## src/rtl/pipelined_rca.sv

```systemverilog
// Pipelined ripple-carry adder/subtractor: WIDTH bits split into STAGES chunks,
// with a registered carry between chunks and valid/ready flow control on both sides.
module pipelined_rca #(
   parameter int WIDTH  = 32,
   parameter int STAGES = 4
) (
   input  logic             clk,
   input  logic             reset_n,
   input  logic             in_valid,
   output logic             in_ready,
   input  logic [WIDTH-1:0] x,
   input  logic [WIDTH-1:0] y,
   input  logic             cin,
   input  logic             sub,
   output logic             out_valid,
   input  logic             out_ready,
   output logic [WIDTH-1:0] sum,
   output logic             cout,
   output logic             ovf
);
   localparam int CHUNK = WIDTH / STAGES;

   generate
      if (WIDTH % STAGES != 0) begin : g_bad_width
         $error("pipelined_rca: WIDTH must be divisible by STAGES");
      end
   endgenerate

   // Level 0 holds the captured operands; level k+1 holds the result after chunk k.
   logic [WIDTH-1:0] a_reg [STAGES+1];
   logic [WIDTH-1:0] b_reg [STAGES+1];
   logic [WIDTH-1:0] s_reg [STAGES+1];
   logic             c_reg [STAGES+1];
   logic             v_reg [STAGES+1];
   logic [CHUNK:0]   csum  [STAGES];
   logic             advance;
   logic             msb_cin;

   assign advance  = !v_reg[STAGES] || out_ready;
   assign in_ready = advance;

   always_ff @(posedge clk or negedge reset_n) begin
      if (!reset_n) begin
         v_reg[0] <= 1'b0;
         a_reg[0] <= '0;
         b_reg[0] <= '0;
         s_reg[0] <= '0;
         c_reg[0] <= 1'b0;
      end else if (advance) begin
         v_reg[0] <= in_valid;
         if (in_valid) begin
            a_reg[0] <= x;
            b_reg[0] <= sub ? ~y : y;
            s_reg[0] <= '0;
            c_reg[0] <= sub ? ~cin : cin;
         end
      end
   end

   generate
      for (genvar gi = 0; gi < STAGES; gi++) begin : g_stage
         localparam int LO = gi * CHUNK;

         assign csum[gi] = {1'b0, a_reg[gi][LO +: CHUNK]}
                         + {1'b0, b_reg[gi][LO +: CHUNK]}
                         + (CHUNK+1)'(c_reg[gi]);

         // Bubbles travel with their (stale) data; only the valid bit matters downstream.
         always_ff @(posedge clk or negedge reset_n) begin
            if (!reset_n) begin
               v_reg[gi+1] <= 1'b0;
               a_reg[gi+1] <= '0;
               b_reg[gi+1] <= '0;
               s_reg[gi+1] <= '0;
               c_reg[gi+1] <= 1'b0;
            end else if (advance) begin
               v_reg[gi+1] <= v_reg[gi];
               a_reg[gi+1] <= a_reg[gi];
               b_reg[gi+1] <= b_reg[gi];
               s_reg[gi+1] <= s_reg[gi];
               s_reg[gi+1][LO +: CHUNK] <= csum[gi][CHUNK-1:0];
               c_reg[gi+1] <= csum[gi][CHUNK];
            end
         end
      end
   endgenerate

   // Carry into the MSB is recovered from the MSB sum bit and its operand bits.
   assign msb_cin   = a_reg[STAGES][WIDTH-1] ^ b_reg[STAGES][WIDTH-1] ^ s_reg[STAGES][WIDTH-1];
   assign out_valid = v_reg[STAGES];
   assign sum       = s_reg[STAGES];
   assign cout      = c_reg[STAGES];
   assign ovf       = msb_cin ^ c_reg[STAGES];

endmodule
```

## config.mk

```make
export PLATFORM = asap7
export DESIGN_NAME = pipelined_rca
export DESIGN_NICKNAME = d
export VERILOG_FILES = /design/src/rtl/pipelined_rca.sv
export SDC_FILE = /design/constraint.sdc
export NUM_CORES = 1
export LEC_CHECK = 0
export BUFFER_PORTS_ARGS = -buffer_cell BUFx4_ASAP7_75t_R
export CORE_UTILIZATION = 40
export CORNER = TC
export CTS_CLUSTER_SIZE = 40
export DETAILED_ROUTE_END_ITERATION = 10
export SETUP_SLACK_MARGIN = 40.0
export SYNTH_ARGS = -nofsm -noshare
export SYNTH_HDL_FRONTEND = slang
export SYNTH_SLANG_ARGS = --single-unit
```

## constraint.sdc

```tcl
# times in ps, capacitances in fF
create_clock -name clk -period 331 [get_ports clk]
set_input_delay 16.55 -clock clk [delete_from_list [all_inputs] [get_ports clk]]
set_output_delay 16.55 -clock clk [all_outputs]
set_load 2 [all_outputs]
```

## asap7_excerpts/config.mk

```make
# Some lines of asap7/config.mk
# A value set with ?= is a default, which the design's own settings replace.
export DONT_USE_CELLS          = *x1p*_ASAP7* *xp*_ASAP7*
export DONT_USE_CELLS          += SDF* ICG*
export MIN_ROUTING_LAYER       ?= M2
export MIN_CLK_ROUTING_LAYER   ?= M4
export MAX_ROUTING_LAYER       ?= M7
```

## asap7_excerpts/tech.lef

```lef
# Some lines of asap7/lef/asap7_tech_1x_201209.lef
LAYER M2
  TYPE ROUTING ;
  DIRECTION HORIZONTAL ;
  WIDTH 0.018 ;
  PITCH 0.045 0.036 ;
END M2
LAYER M3
  TYPE ROUTING ;
  DIRECTION VERTICAL ;
  PITCH 0.036 ;
  WIDTH 0.018 ;
END M3
LAYER M4
  TYPE ROUTING ;
  DIRECTION HORIZONTAL ;
  PITCH 0.048 ;
  WIDTH 0.024 ;
END M4
LAYER M5
  TYPE ROUTING ;
  DIRECTION VERTICAL ;
  PITCH 0.048 ;
  WIDTH 0.024 ;
END M5
LAYER M6
  TYPE ROUTING ;
  DIRECTION HORIZONTAL ;
  PITCH 0.064 ;
  WIDTH 0.032 ;
END M6
LAYER M7
  TYPE ROUTING ;
  DIRECTION VERTICAL ;
  PITCH 0.064 ;
  WIDTH 0.032 ;
  TYPE ROUTING ;
  DIRECTION VERTICAL ;
END M7
# Some lines of asap7/lef/asap7sc7p5t_28_R_1x_220121a.lef
SITE asap7sc7p5t
  CLASS CORE ;
  SIZE 0.054 BY 0.270 ;
END asap7sc7p5t
```

## asap7_excerpts/setRC.tcl

```tcl
# Some lines of asap7/setRC.tcl
# Resistance in kohm and capacitance in fF, per um of wire. Final timing uses extracted values instead.
set_layer_rc -layer M2 -resistance 4.62311E-02 -capacitance 1.84542E-01
set_layer_rc -layer M3 -resistance 3.63251E-02 -capacitance 1.53955E-01
set_layer_rc -layer M4 -resistance 2.03083E-02 -capacitance 1.89434E-01
set_layer_rc -layer M5 -resistance 1.93005E-02 -capacitance 1.71593E-01
set_layer_rc -layer M6 -resistance 1.18619E-02 -capacitance 1.76146E-01
set_layer_rc -layer M7 -resistance 1.25311E-02 -capacitance 1.47030E-01
set_wire_rc -signal -resistance 3.23151E-02 -capacitance 1.73323E-01
set_wire_rc -clock -resistance 5.13971E-02 -capacitance 1.44549E-01
```

## asap7_excerpts/cells.lib

```liberty
/* An excerpt, not the whole library; the values are those that the flow read. It holds, for a
   selection of cell families, the type with the most total area after synthesis of the first run.
   It also covers part of the worst setup path after synthesis of the first run. Some of that path's
   arcs have their delay table, with only the index points near the path's slews and loads. Where
   several tables fit an arc's edges, the slowest sets its delay; tables that set no delay on this
   path are left out. The other tables are samples, cut to their first index points. All files have
   the units and conditions of the first. Other cells, attributes and tables are omitted. */
/* asap7/lib/NLDM/asap7sc7p5t_AO_RVT_TT_nldm_211120.lib.gz */
library (asap7sc7p5t_AO_RVT_TT_nldm_211120) {
  delay_model : table_lookup;
  capacitive_load_unit (1,ff);
  leakage_power_unit : "1pW";
  time_unit : "1ps";
  voltage_unit : "1V";
  nom_temperature : 25;
  nom_voltage : 0.7;
  operating_conditions (PVT_0P7V_25C) {
    process : 1;
    temperature : 25;
    voltage : 0.7;
  }
  cell (AOI21x1_ASAP7_75t_R) {
    area : 0.11664;
    leakage_power () {
      value : 126.959;
    }
    pin (Y) {
      direction : output;
      function : "(!A1 * !B) + (!A2 * !B)";
      max_capacitance : 23.04;
    }
    pin (A1) {
      direction : input;
      capacitance : 1.11252;
    }
    pin (A2) {
      direction : input;
      capacitance : 0.963289;
    }
    pin (B) {
      direction : input;
      capacitance : 1.13437;
    }
  }
}
/* asap7/lib/NLDM/asap7sc7p5t_INVBUF_RVT_TT_nldm_220122.lib.gz */
library (asap7sc7p5t_INVBUF_RVT_TT_nldm_211120) {
  lu_table_template (delay_template_7x7_x1) {
    variable_1 : input_net_transition;
    variable_2 : total_output_net_capacitance;
  }
  cell (INVx1_ASAP7_75t_R) {
    area : 0.04374;
    pin (Y) {
      direction : output;
      function : "!A";
      max_capacitance : 46.08;
      timing () {
        related_pin : "A";
        timing_sense : negative_unate;
        timing_type : combinational;
        cell_rise (delay_template_7x7_x1) {
          index_1 ("10, 20, 40");
          index_2 ("0.72, 1.44, 2.88");
          values ( \
            "8.69936, 11.6159, 17.3129", \
            "11.5932, 15.2686, 21.1646", \
            "15.6899, 20.6986, 28.2361" \
          );
        }
      }
    }
    pin (A) {
      direction : input;
      capacitance : 0.619928;
    }
  }
}
/* asap7/lib/NLDM/asap7sc7p5t_OA_RVT_TT_nldm_211120.lib.gz */
library (asap7sc7p5t_OA_RVT_TT_nldm_211120) {
  lu_table_template (delay_template_7x7_x1) {
    variable_1 : input_net_transition;
    variable_2 : total_output_net_capacitance;
  }
  cell (OA21x2_ASAP7_75t_R) {
    area : 0.10206;
    leakage_power () {
      value : 177.822;
    }
    pin (Y) {
      direction : output;
      function : "(A1 * B) + (A2 * B)";
      max_capacitance : 92.16;
    }
    pin (A1) {
      direction : input;
      capacitance : 0.554684;
    }
    pin (A2) {
      direction : input;
      capacitance : 0.584891;
    }
    pin (B) {
      direction : input;
      capacitance : 0.572654;
    }
  }
  cell (OA221x2_ASAP7_75t_R) {
    area : 0.23328;
    pin (Y) {
      direction : output;
      function : "(A1 * B1 * C) + (A1 * B2 * C) + (A2 * B1 * C) + (A2 * B2 * C)";
      max_capacitance : 92.16;
      timing () {
        related_pin : "B2";
        timing_sense : positive_unate;
        timing_type : combinational;
        when : "(A1 * !A2 * !B1 * C)";
        cell_fall (delay_template_7x7_x1) {
          index_1 ("5, 10, 20, 40");
          index_2 ("1.44, 2.88, 5.76");
          values ( \
            "32.0267, 35.9679, 42.2713", \
            "33.2844, 37.223, 43.5276", \
            "36.1546, 40.0827, 46.3797", \
            "42.814, 46.7238, 53.0235" \
          );
        }
      }
    }
    pin (A1) {
      direction : input;
      capacitance : 0.866054;
    }
    pin (A2) {
      direction : input;
      capacitance : 0.928107;
    }
    pin (B1) {
      direction : input;
      capacitance : 0.847594;
    }
    pin (B2) {
      direction : input;
      capacitance : 0.912555;
    }
    pin (C) {
      direction : input;
      capacitance : 0.898124;
    }
  }
}
/* asap7/lib/NLDM/asap7sc7p5t_SEQ_RVT_TT_nldm_220123.lib */
library (asap7sc7p5t_SEQ_RVT_TT_nldm_220123) {
  lu_table_template (delay_template_7x7) {
    variable_1 : input_net_transition;
    variable_2 : total_output_net_capacitance;
  }
  power_lut_template (passive_power_template_7x1) {
    variable_1 : input_transition_time;
  }
  cell (DFFASRHQNx1_ASAP7_75t_R) {
    area : 0.37908;
    leakage_power () {
      value : 288.555;
    }
    pin (QN) {
      direction : output;
      function : "IQN";
      max_capacitance : 46.08;
      timing () {
        related_pin : "CLK";
        timing_sense : non_unate;
        timing_type : rising_edge;
        cell_fall (delay_template_7x7) {
          index_1 ("5, 10, 20");
          index_2 ("1.44, 2.88");
          values ( \
            "58.133, 67.2161", \
            "59.8579, 68.9454", \
            "63.2169, 72.3062" \
          );
        }
      }
    }
    pin (CLK) {
      direction : input;
      capacitance : 0.462899;
      internal_power () {
        when : "(!D * !RESETN * !SETN * !QN)";
        rise_power (passive_power_template_7x1) {
          index_1 ("5, 10");
          values ( \
            "0.267014, 0.264108" \
          );
        }
      }
    }
    pin (D) {
      direction : input;
      capacitance : 0.561679;
    }
    pin (RESETN) {
      direction : input;
      capacitance : 0.73979;
    }
    pin (SETN) {
      direction : input;
      capacitance : 1.07945;
    }
    ff (IQN,IQNN) {
      clear : "!SETN";
      clocked_on : "CLK";
      next_state : "!D";
      preset : "!RESETN";
    }
  }
}
/* asap7/lib/NLDM/asap7sc7p5t_SIMPLE_RVT_TT_nldm_211120.lib.gz */
library (asap7sc7p5t_SIMPLE_RVT_TT_nldm_211120) {
  lu_table_template (delay_template_7x7_x1) {
    variable_1 : input_net_transition;
    variable_2 : total_output_net_capacitance;
  }
  cell (AND2x2_ASAP7_75t_R) {
    area : 0.08748;
    leakage_power () {
      value : 149.786;
    }
    pin (Y) {
      direction : output;
      function : "(A * B)";
      max_capacitance : 92.16;
    }
    pin (A) {
      direction : input;
      capacitance : 0.483326;
    }
    pin (B) {
      direction : input;
      capacitance : 0.526322;
    }
  }
  cell (FAx1_ASAP7_75t_R) {
    area : 0.20412;
    pin (CON) {
      direction : output;
      function : "(!A * !B) + (!A * !CI) + (!B * !CI)";
      max_capacitance : 46.08;
      timing () {
        related_pin : "CI";
        timing_sense : negative_unate;
        timing_type : combinational;
        when : "(A * !B)";
        cell_fall (delay_template_7x7_x1) {
          index_1 ("20, 40");
          index_2 ("1.44, 2.88");
          values ( \
            "23.1991, 31.6901", \
            "29.6789, 38.1638" \
          );
        }
      }
    }
    pin (SN) {
      direction : output;
      function : "(A * B * !CI) + (A * !B * CI) + (!A * B * CI) + (!A * !B * !CI)";
      max_capacitance : 46.08;
    }
    pin (A) {
      direction : input;
      capacitance : 1.82696;
    }
    pin (B) {
      direction : input;
      capacitance : 1.99671;
    }
    pin (CI) {
      direction : input;
      capacitance : 1.49446;
    }
  }
}
```

# Cells and area after synthesis of the first run, for the excerpt's cell types
# synth_cell_usage
lib_cell	n	total_area_um2
DFFASRHQNx1	252	95.528
AOI21x1	123	14.347
AND2x2	135	11.810
OA21x2	86	8.777
INVx1	61	2.668
FAx1	8	1.633
OA221x2	4	0.933
other types (22)	427	44.834
total	1096	180.530

# Slew, load and delay along the worst setup path after synthesis of the first run
# Ideal clock, no wire load.
# synth_path_start
path_kind	register to register
launch_clk_at_ps	0.0
# synth_path_arcs
lib_cell	arc	edges	in_slew_ps	fanout	output_load_fF	cell_delay_ps
DFFASRHQNx1	CLK -> QN	rise -> fall	0.0	2	1.50	56.8
INVx1	A -> Y	fall -> rise	28.2	1	1.49	17.7
FAx1	CI -> CON	rise -> fall	20.5	2	1.58	24.2
INVx1	A -> Y	fall -> rise	34.6	1	1.49	19.5
FAx1	CI -> CON	rise -> fall	22.4	2	1.92	26.8
MAJx2	C -> Y	fall -> fall	39.0	2	1.48	36.7
OA221x2	B2 -> Y	fall -> fall	12.9	1	0.55	31.7
OR3x1	B -> Y	fall -> fall	10.9	2	2.48	36.7
MAJx2	C -> Y	fall -> fall	23.5	1	0.88	31.1
AOI221x1	B1 -> Y	fall -> rise	11.1	1	0.56	13.8
# synth_path_end
t_arrival_ps	294.9
required_ps	302.4
setup_slack_ps	7.4

==> results of run 1 <==
-- cell type report --
cell class | count | share of cell area
flip-flops and latches | 252 | 0.411
multi-input cells | 685 | 0.325
repair buffers | 406 | 0.149
tie cells | 252 | 0.0475
clock buffers | 54 | 0.0340
well taps | 156 | 0.0196
inverters | 62 | 0.0128
clock inverters | 3 | 0.000942
repair inverters | 2 | 0.000753
-- cells by family after synthesis --
family | Yosys count | synth area share
flip-flops | 252 | 0.529
XOR/XNOR | 80 | 0.0716
other | 1 | 0.000242
AND/OR/NAND/NOR | 288 | 0.140
AO/OA/AOI/OAI | 281 | 0.174
adder cells (fa/ha/maj) | 36 | 0.0294
buffers and inverters | 158 | 0.0552
-- what timing repair did --
item | 4_1_cts | 5_1_grt
setup endpoints to repair | 49 | 92
pin swaps | 16 | 16
resized for setup | 10 | 15
hold endpoints to repair | 350 | 4
hold buffers | 244 | 4
cloned | 0 | 2
setup buffers | 12 | 18
-- how the worst max path moves through the flow --
stage,from,to,slack (ps)
floorplan,c_reg[1],cout,9
global placement,c_reg[1],cout,4
detailed placement,c_reg[1],cout,0.4
CTS,out_valid,in_ready,5
global route,b_reg[80],c_reg[1],-4
finish,b_reg[80],c_reg[1],9
-- placed cells by master (no fill, tap or decap), types with 7 or more instances in the layout --
cell / synthesis / routed
AND2x2: 135 / 130
AND3x1: 9 / 9
AO21x1: 50 / 50
AOI21x1: 123 / 123
AOI221x1: 7 / 7
BUFx2: 89 / 262
BUFx3: 5 / 42
BUFx4: 0 / 105
BUFx6f: 2 / 9
BUFx8: 0 / 36
DFFASRHQNx1: 252 / 252
FAx1: 8 / 8
INVx1: 61 / 53
INVx2: 0 / 8
MAJx2: 28 / 28
NAND2x1: 85 / 84
NOR2x1: 42 / 42
OA21x2: 86 / 86
OR2x2: 11 / 11
TIEHIx1: 1 / 252
XNOR2x2: 20 / 20
XOR2x2: 54 / 54
-- tightest hold or removal path: cells and delay by family --
family	cells	cell delay, ps
buf+inv	5	90
compound gates	1	19
-- stage by stage --
step / power, mW / hold slack (ps) / std cells / util
floorplan: 3.32 / -4.61 / 1347 / -
global placement: 3.57 / 29.9 / 1535 / 0.454
detailed placement: 3.59 / 30.0 / 1535 / 0.454
CTS: 4.44 / 0.703 / 1848 / 0.515
global route: 4.64 / 0.458 / 1872 / 0.521
finish: 4.46 / 8.62 / 1872 / 0.521
-- power groups by stage --
stage	clock (mW)	sequential [mW]	combinational (mW)
CTS	0.774	1.81	1.86
global route	0.804	1.83	2.00
floorplan	0	1.75	1.57
global placement	0	1.82	1.75
detailed placement	0	1.83	1.76
finish	0.760	1.80	1.90
-- per-layer routing --
| layer | track usage | vias up |
|---|---|---|
| M4 | 0.0155 | 104 |
| M7 | 0 | - |
| M3 | 0.149 | 406 |
| M1 | - | 4427 |
| M2 | 0.187 | 6455 |
| M5 | 0.0179 | 2 |
| M6 | 0 | 0 |
==> impl_metrics.ini, run 1 <==
[sta]
fin_crit_ps = 322
fmax_mhz = 3110
tns_ps = 0
skew_ps = 9.56
slew_violations = 0
timing.final.ws_setup_ps = 9.17
hold_viol = 0
period_share = 0.972
max_slew.worst_pin.slew_ps = 256
rsz0062_at_grt = yes
setup_viol = 0
slew_headroom = 0.199

[yosys]
synth_most_common_cell = DFFASRHQNx1
ys_seq_elements = 252
yosysUniqueCellTypes = 29
synthCells = 1096
async_flop_share = 1.00
ys_top_cells_by_area = DFFASRHQNx1, AOI21x1, AND2x2, OA21x2, XOR2x2
synth_ff_type = DFFASRHQNx1
avgSynthCellArea_um2 = 0.165
yosysSeqAreaShare = 0.529
netlist_area_um2 = 181
yosys.area.top_type = DFFASRHQNx1
yosysWarnings = 1
synth_commonest_cells = DFFASRHQNx1, AND2x2, AOI21x1
yosysTopAreaCellShare = 0.529

[route]
dr.pass1.iters = 4
wl_m4_um = 204
routed_via_density = 6.09
antenna_left = 0
drc = 0
m2Wirelength_mm = 1.44
drt_iter0_drc = 289
wire_per_inst_um = 1.80
wl_mm = 3.38
num_vias = 11400
wl_m3_mm = 1.63

[setup_path]
critical_path.max_fanout = 2
cp.depth = 9
worstSetupPathType = flip-flop to flip-flop
arrival_ps = 398
worstPathCellList = INVx2 -> FAx1 -> INVx1 -> FAx1 -> MAJx2 -> OA221x2 -> OR3x1 -> MAJx2 -> AOI221x1
cp_slowest_stage_delay_ps = 60
cp_top_family = adder cells
end_kind = flip-flop
r2r_end = c_reg[1]
required_ps = 408
reg2reg_from = b_reg[80]
path_buf_inv = 2
r2r_slack_ps = 9
cp_slowest_cell = DFFASRHQNx1
r2r_cells = 9
setup.worst_path.start_class = flip-flop

[finish]
drive_gt1_frac = 0.478
antenna_cells = 0
seqCellArea_um2 = 95.5
nNetsFinal = 1770
multi_input_area_um2 = 75.3
fillers = 2188
final_design_area_no_fill_um2 = 232
syn_to_final_growth_pct = 28.6

[power]
powerDensity_nw_per_um2 = 19200
p_leak_nw = 160
vdd_ir_drop_max_v = 0.00609
p_comb_frac = 0.426
clockPowerShare = 0.170
share_seq_of_total_power = 0.404
switchingPower_mw = 1.47
p_int_mw = 3.00
switching_share = 0.328

[grt]
grt_pass1_vias = 10800
grt_max_degree = 87
grt_pass1_wl_mm = 5.37
grtUsageTotal = 0.0752
globalRouteOverflowTotal = 0

[cts]
cts_tree = built
cts-root-buf = BUFx4
clkLatencyLatePin_ps = 106
htreeDepth = 1
clockBufferDepth = 3
clk_pin_slew_ps = 16
cts_made_buffers = 31
clkSinkCount = 252

[hold_path]
min_path_type = input port to flip-flop
hp-start = x[26]
hold_path_depth = 6
hold_end = a_reg[154]

[die]
core_area_um2 = 446
dieArea_um2 = 540
die_w_um = 23.2
start_util = 0.405
io_pins = 106
rows = 78
fp.dieH_um = 23.2

[placement]
place_congestion = 0.544
dp_hpwl_mm = 2.19
dpl_cell_area_um2 = 202
dp_slack_ps = 0.379
port_buffers = 105

[flow_run]
max_cap_violations = 0

[outcome]
outcome = finished clean
No activity file was read; power rests on OpenSTA's default activity.
==> inputs of run 2 (changes only) <==
--- a/config.mk
+++ b/config.mk
@@ -6,7 +6,7 @@
 export NUM_CORES = 1
 export LEC_CHECK = 0
 export BUFFER_PORTS_ARGS = -buffer_cell BUFx4_ASAP7_75t_R
-export CORE_UTILIZATION = 40
+export CORE_UTILIZATION = 44
 export CORNER = TC
 export CTS_CLUSTER_SIZE = 40
 export DETAILED_ROUTE_END_ITERATION = 10
==> constraint.sdc (replaced) <==
# times in ps, capacitances in fF
create_clock -name clk -period 343 [get_ports clk]
set_input_delay 51.45 -clock clk [delete_from_list [all_inputs] [get_ports clk]]
set_output_delay 51.45 -clock clk [all_outputs]
set_load 2 [all_outputs]
==> run 2 against run 1 <==
  * Combinational power shrank 6%
  * Sequential share of layout area increased by 2.1 points
  * Clock-buffer cell count is the same
  * Sequential power is 4% lower
  * Die area fell by 8.3%
  * Clock power grew 0.8%
  * Via count is 5.8% lower
  * Total power decreased by 4.3%
  * Core utilization up 2.7 points
  * Routed wire length is 8.2% lower
  * Setup slack gained 7.9 ps
  * Critical path type unchanged
  * Largest cell class unchanged
==> impl_metrics.ini, run 2 (synthesized netlist as in run 1, its figures left out) <==
[outcome]
outcome = finished clean

[grt]
globalRouteOverflowTotal = 0
grt_pass1_vias = 9779
grt_pass1_wl_mm = 5.05
grtUsageTotal = 0.0751
grt_max_degree = 153

[power]
p_comb_frac = 0.417
vdd_ir_drop_max_v = 0.00737
switchingPower_mw = 1.39
power_mw = 4.27
switching_share = 0.324
share_seq_of_total_power = 0.404
clockPowerShare = 0.179
p_int_mw = 2.89
p_leak_nw = 150
powerDensity_nw_per_um2 = 19300

[sta]
hold_viol = 0
slew_violations = 0
timing.final.ws_setup_ps = 17.1
fin_crit_ps = 326
period_share = 0.950
fmax_mhz = 3070
tns_ps = 0
max_slew.worst_pin.slew_ps = 140
slew_headroom = 0.561
rsz0062_at_grt = yes
setup_viol = 0
skew_ps = 6.88

[setup_path]
required_ps = 427
setup.worst_path.start_class = flip-flop
r2r_slack_ps = 17
arrival_ps = 410
worstSetupPathType = flip-flop to flip-flop
critical_path.max_fanout = 2
cp_slowest_cell = DFFASRHQNx1
end_kind = flip-flop
worstPathCellList = INVx2 -> FAx1 -> INVx1 -> FAx1 -> MAJx2 -> OA221x2 -> OR3x1 -> BUFx3 -> XNOR2x1 -> AO21x1
crit_top_cell = FAx1
r2r_end = sum[30]
r2r_cells = 10
cp_slowest_stage_delay_ps = 65
reg2reg_from = c_reg[1]

[hold_path]
min_path_type = input port to async pin

[cts]
clkSinkCount = 252
cts_tree = built
cts-root-buf = BUFx4
clockBufferDepth = 3
clkLatencyLatePin_ps = 102
htreeDepth = 1
clk_pin_slew_ps = 16
cts_made_buffers = 31

[die]
io_pins = 106
fp.dieH_um = 22.3
core_area_um2 = 404
dieArea_um2 = 495
die_w_um = 22.3
rows = 74
start_util = 0.447

[placement]
place_congestion = 0.527
dp_hpwl_mm = 1.98
dp_slack_ps = 9.88
port_buffers = 105

[route]
drt_iter0_drc = 340
dr.pass1.iters = 3
drc = 0
wl_mm = 3.10
antenna_left = 0
num_vias = 10700
routed_via_density = 6.31
wire_per_inst_um = 1.82

[finish]
post-route-util = 0.548
drive_gt1_frac = 0.424
nNetsFinal = 1609
layout_common_cells = DFFASRHQNx1, TIEHIx1, AND2x2
fillers = 2089
syn_to_final_growth_pct = 22.4
antenna_cells = 0

[flow_run]
max_cap_violations = 0
[run 2: critical path, delay by kind of cell (launching register included)]
| family | cells | cell delay (ps) |
|---|---|---|
| adders and majority gates | 3 | 88 |
| DFF | 1 | 65 |
| buffers and inverters | 3 | 58 |
| AOI/OAI and AO/OA | 2 | 51 |
| and+or+nand+nor | 1 | 34 |
| xor gates and xnor gates | 1 | 11 |
[run 2: per-layer routing]
layer  part of all wire  wire, µm  global-route usage
M3                 0.42      1310               0.125
M4                0.071       221              0.0163
M6                    0         0                   0
M7                    0         0                   0
M2                 0.48      1470               0.215
M5                0.031        96              0.0193
[run 2: worst max-delay path by stage]
| stage | start | to | slack (ps) | depth (start not counted) |
|---|---|---|---|---|
| final | c_reg[1] | sum[30] | 17 | 10 |
| after global placement | c_reg[2] | c_reg[1] | 14 | 9 |
| after detailed placement | c_reg[1] | cout | 10 | 9 |
| after floorplan | c_reg[1] | cout | 21 | 9 |
| after CTS | c_reg[1] | cout | 17 | 9 |
| after global routing | b_reg[56] | sum[30] | 4 | 10 |
[run 2: layout make-up]
cell class | instances | area [µm²] | area share
Clock buffer | 54 | 8.46 | 0.0383
Inverter | 62 | 2.99 | 0.0135
Multi-Input combinational cell | 685 | 75.3 | 0.341
Sequential cell | 252 | 95.5 | 0.432
Tap cell | 148 | 4.32 | 0.0195
Tie cell | 252 | 11.0 | 0.0499
Timing Repair Buffer | 245 | 23.2 | 0.105
Timing Repair inverter | 2 | 0.175 | 0.000792
[run 2: repair_timing]
| item | CTS | global route |
|---|---|---|
| endpoints found under the hold margin | 122 | 0 |
| cloned | 1 | 3 |
| hold buffers | 103 | 0 |
| endpoints found under the setup margin | 10 | 99 |
| pin swaps | 19 | 11 |
| setup buffers | 14 | 5 |
[run 2: stage by stage]
step	instances	hold slack [ps]	area, µm²
floorplan	1347	30.3	192
finish	1700	8.26	221
global route	1700	1.15	221
global placement	1520	55.5	202
CTS	1692	3.49	219
detailed placement	1520	54.6	202
[run 2: power by group through the flow]
stage	logic [mW]	registers [mW]	clock network, mW
detailed placement	1.69	1.75	0
floorplan	1.52	1.68	0
CTS	1.76	1.73	0.777
global route	1.88	1.76	0.807
finish	1.78	1.73	0.766
global placement	1.67	1.75	0
==> inputs of run 3 (changes only) <==
--- a/config.mk
+++ b/config.mk
@@ -6,10 +6,14 @@
 export NUM_CORES = 1
 export LEC_CHECK = 0
 export BUFFER_PORTS_ARGS = -buffer_cell BUFx4_ASAP7_75t_R
+export CELL_PAD_IN_SITES_DETAIL_PLACEMENT = 0
+export CELL_PAD_IN_SITES_GLOBAL_PLACEMENT = 1
 export CORE_UTILIZATION = 44
 export CORNER = TC
+export CTS_BUF_LIST = BUFx4_ASAP7_75t_R
 export CTS_CLUSTER_SIZE = 40
 export DETAILED_ROUTE_END_ITERATION = 10
+export PLACE_DENSITY_LB_ADDON = 0.1
 export SETUP_SLACK_MARGIN = 40.0
 export SYNTH_ARGS = -nofsm -noshare
 export SYNTH_HDL_FRONTEND = slang
==> run 3 against run 2 <==
  * Setup slack gained 2.7 ps
  * Flip-flop and latch count stayed put
  * Via count down 0.98%
  * Final area fell by 0.99%
  * Routed wire length about the same
  * Combinational power hardly changed
  * First-iteration DRC count decreased by 40%
  * Non-clock buffer count is 9 higher
  * Sequential power hardly changed
  * Total power down 3.6%
  * Critical endpoint is now c_reg[2]
==> impl_metrics.ini, run 3 (synthesized netlist as in run 1, its figures left out) <==
[sta]
slew_violations = 0
max_slew.worst_pin.slew_ps = 197
setup_viol = 0
tns_ps = 0
fmax_mhz = 3090
slew_headroom = 0.384
rsz0062_at_grt = yes
skew_ps = 7.71
hold_viol = 0
timing.final.ws_setup_ps = 19.8
fin_crit_ps = 323
whs_ps = 6.77
period_share = 0.942

[power]
vdd_ir_drop_max_v = 0.00701
p_leak_nw = 146
powerDensity_nw_per_um2 = 18800

[route]
wire_per_inst_um = 1.80
dr.pass1.iters = 3
m2Wirelength_mm = 1.46
routed_via_density = 6.18
wl_m4_um = 222
num_vias = 10600
drt_iter0_drc = 205
drc = 0
wl_m3_mm = 1.31
antenna_left = 0
wl_mm = 3.10

[setup_path]
worstPathCellList = INVx2 -> FAx1 -> INVx1 -> FAx1 -> MAJx2 -> OA221x2 -> OR3x1 -> MAJx2 -> AOI221x1
r2r_cells = 9
worstSetupPathType = flip-flop to flip-flop
critical_path.max_fanout = 2
cp_slowest_cell = DFFASRHQNx1
arrival_ps = 396
required_ps = 416
setup.worst_path.start_class = flip-flop
end_kind = flip-flop
cp_slowest_stage_delay_ps = 62

[grt]
grt_pass1_vias = 9850
grt_max_degree = 153
globalRouteOverflowTotal = 0
grtUsageTotal = 0.0778
grt_pass1_wl_mm = 5.10

[finish]
multi_input_area_um2 = 75.1
syn_to_final_growth_pct = 21.2
layout.cells.non_filler = 1718
nNetsFinal = 1630
layout_common_cells = DFFASRHQNx1, TIEHIx1, BUFx4
fillers = 2106
seqCellArea_um2 = 95.5
antenna_cells = 0
drive_gt1_frac = 0.430

[die]
rows = 74
dieArea_um2 = 495
die_w_um = 22.3
start_util = 0.447
fp.dieH_um = 22.3
core_area_um2 = 404
io_pins = 106

[cts]
clockBufferDepth = 3
clkLatencyLatePin_ps = 100
cts_tree = built
clkSinkCount = 252
htreeDepth = 2
cts-root-buf = BUFx4
clk_pin_slew_ps = 18
cts_made_buffers = 44

[placement]
dp_slack_ps = 11.6
port_buffers = 105
dp_cells = 1528
dp_hpwl_mm = 2.04
place_congestion = 0.544

[flow_run]
max_cap_violations = 0

[hold_path]
min_path_type = input port to async pin

[outcome]
outcome = finished clean
run 3: routing by layer:
metal,global-route usage,up-vias,share of wire
M1,-,4139,-
M2,0.213,6021,0.47
M3,0.128,360,0.42
M4,0.0265,105,0.072
M5,0.0211,0,0.032
M6,0,0,0
M7,0,-,0
run 3: area by class of cell:
type,instances,area share
clock buffers,60,0.0280
clock inverters,4,0.00113
inverters,62,0.0137
multi-input cells,685,0.343
flip-flops and latches,252,0.437
well taps,148,0.0197
tie cells,252,0.0504
repair buffers,254,0.107
repair inverters,1,0.000400
run 3: worst paths after layout:
kind / startpoint / end / slack (ps)
setup / recovery: a_reg[104] / c_reg[2] / 20
hold / removal: reset_n / b_reg[123] / 7
setup reg to reg: a_reg[104] / c_reg[2] / 20
hold reg to reg: b_reg[122] / b_reg[90] / 52
max in group asynchronous: reset_n / sum[20] / 271
min in group clk: x[9] / a_reg[137] / 12
run 3: metrics by stage:
stage / total power, mW / utilization / area (µm²)
after CTS: 4.12 / 0.536 / 216
after global placement: 3.43 / 0.502 / 202
final: 4.12 / 0.542 / 219
after detailed placement: 3.45 / 0.502 / 202
after global routing: 4.29 / 0.542 / 219
after floorplan: 3.20 / - / 192
run 3: timing repair:
item	CTS	global route
endpoints found under the hold margin	101	23
gates cloned	1	0
setup buffers	16	8
pin swaps	14	11
hold buffers	78	23
setup endpoints to repair	10	77
run 3: where the power goes:
group          switching [mW]  internal (mW)  total [mW]
clock network           0.299          0.312       0.611
registers               0.317           1.40        1.72
logic                   0.762           1.02        1.79
total                    1.38           2.74        4.12
run 3: worst max-delay path: cells and delay by family, from the launching register on:
kind            cells  cell delay (ps)
fa+ha+maj           4              114
compound gates      2               47
buf+inv             2               37
simple gates        1               37
flops               1               62
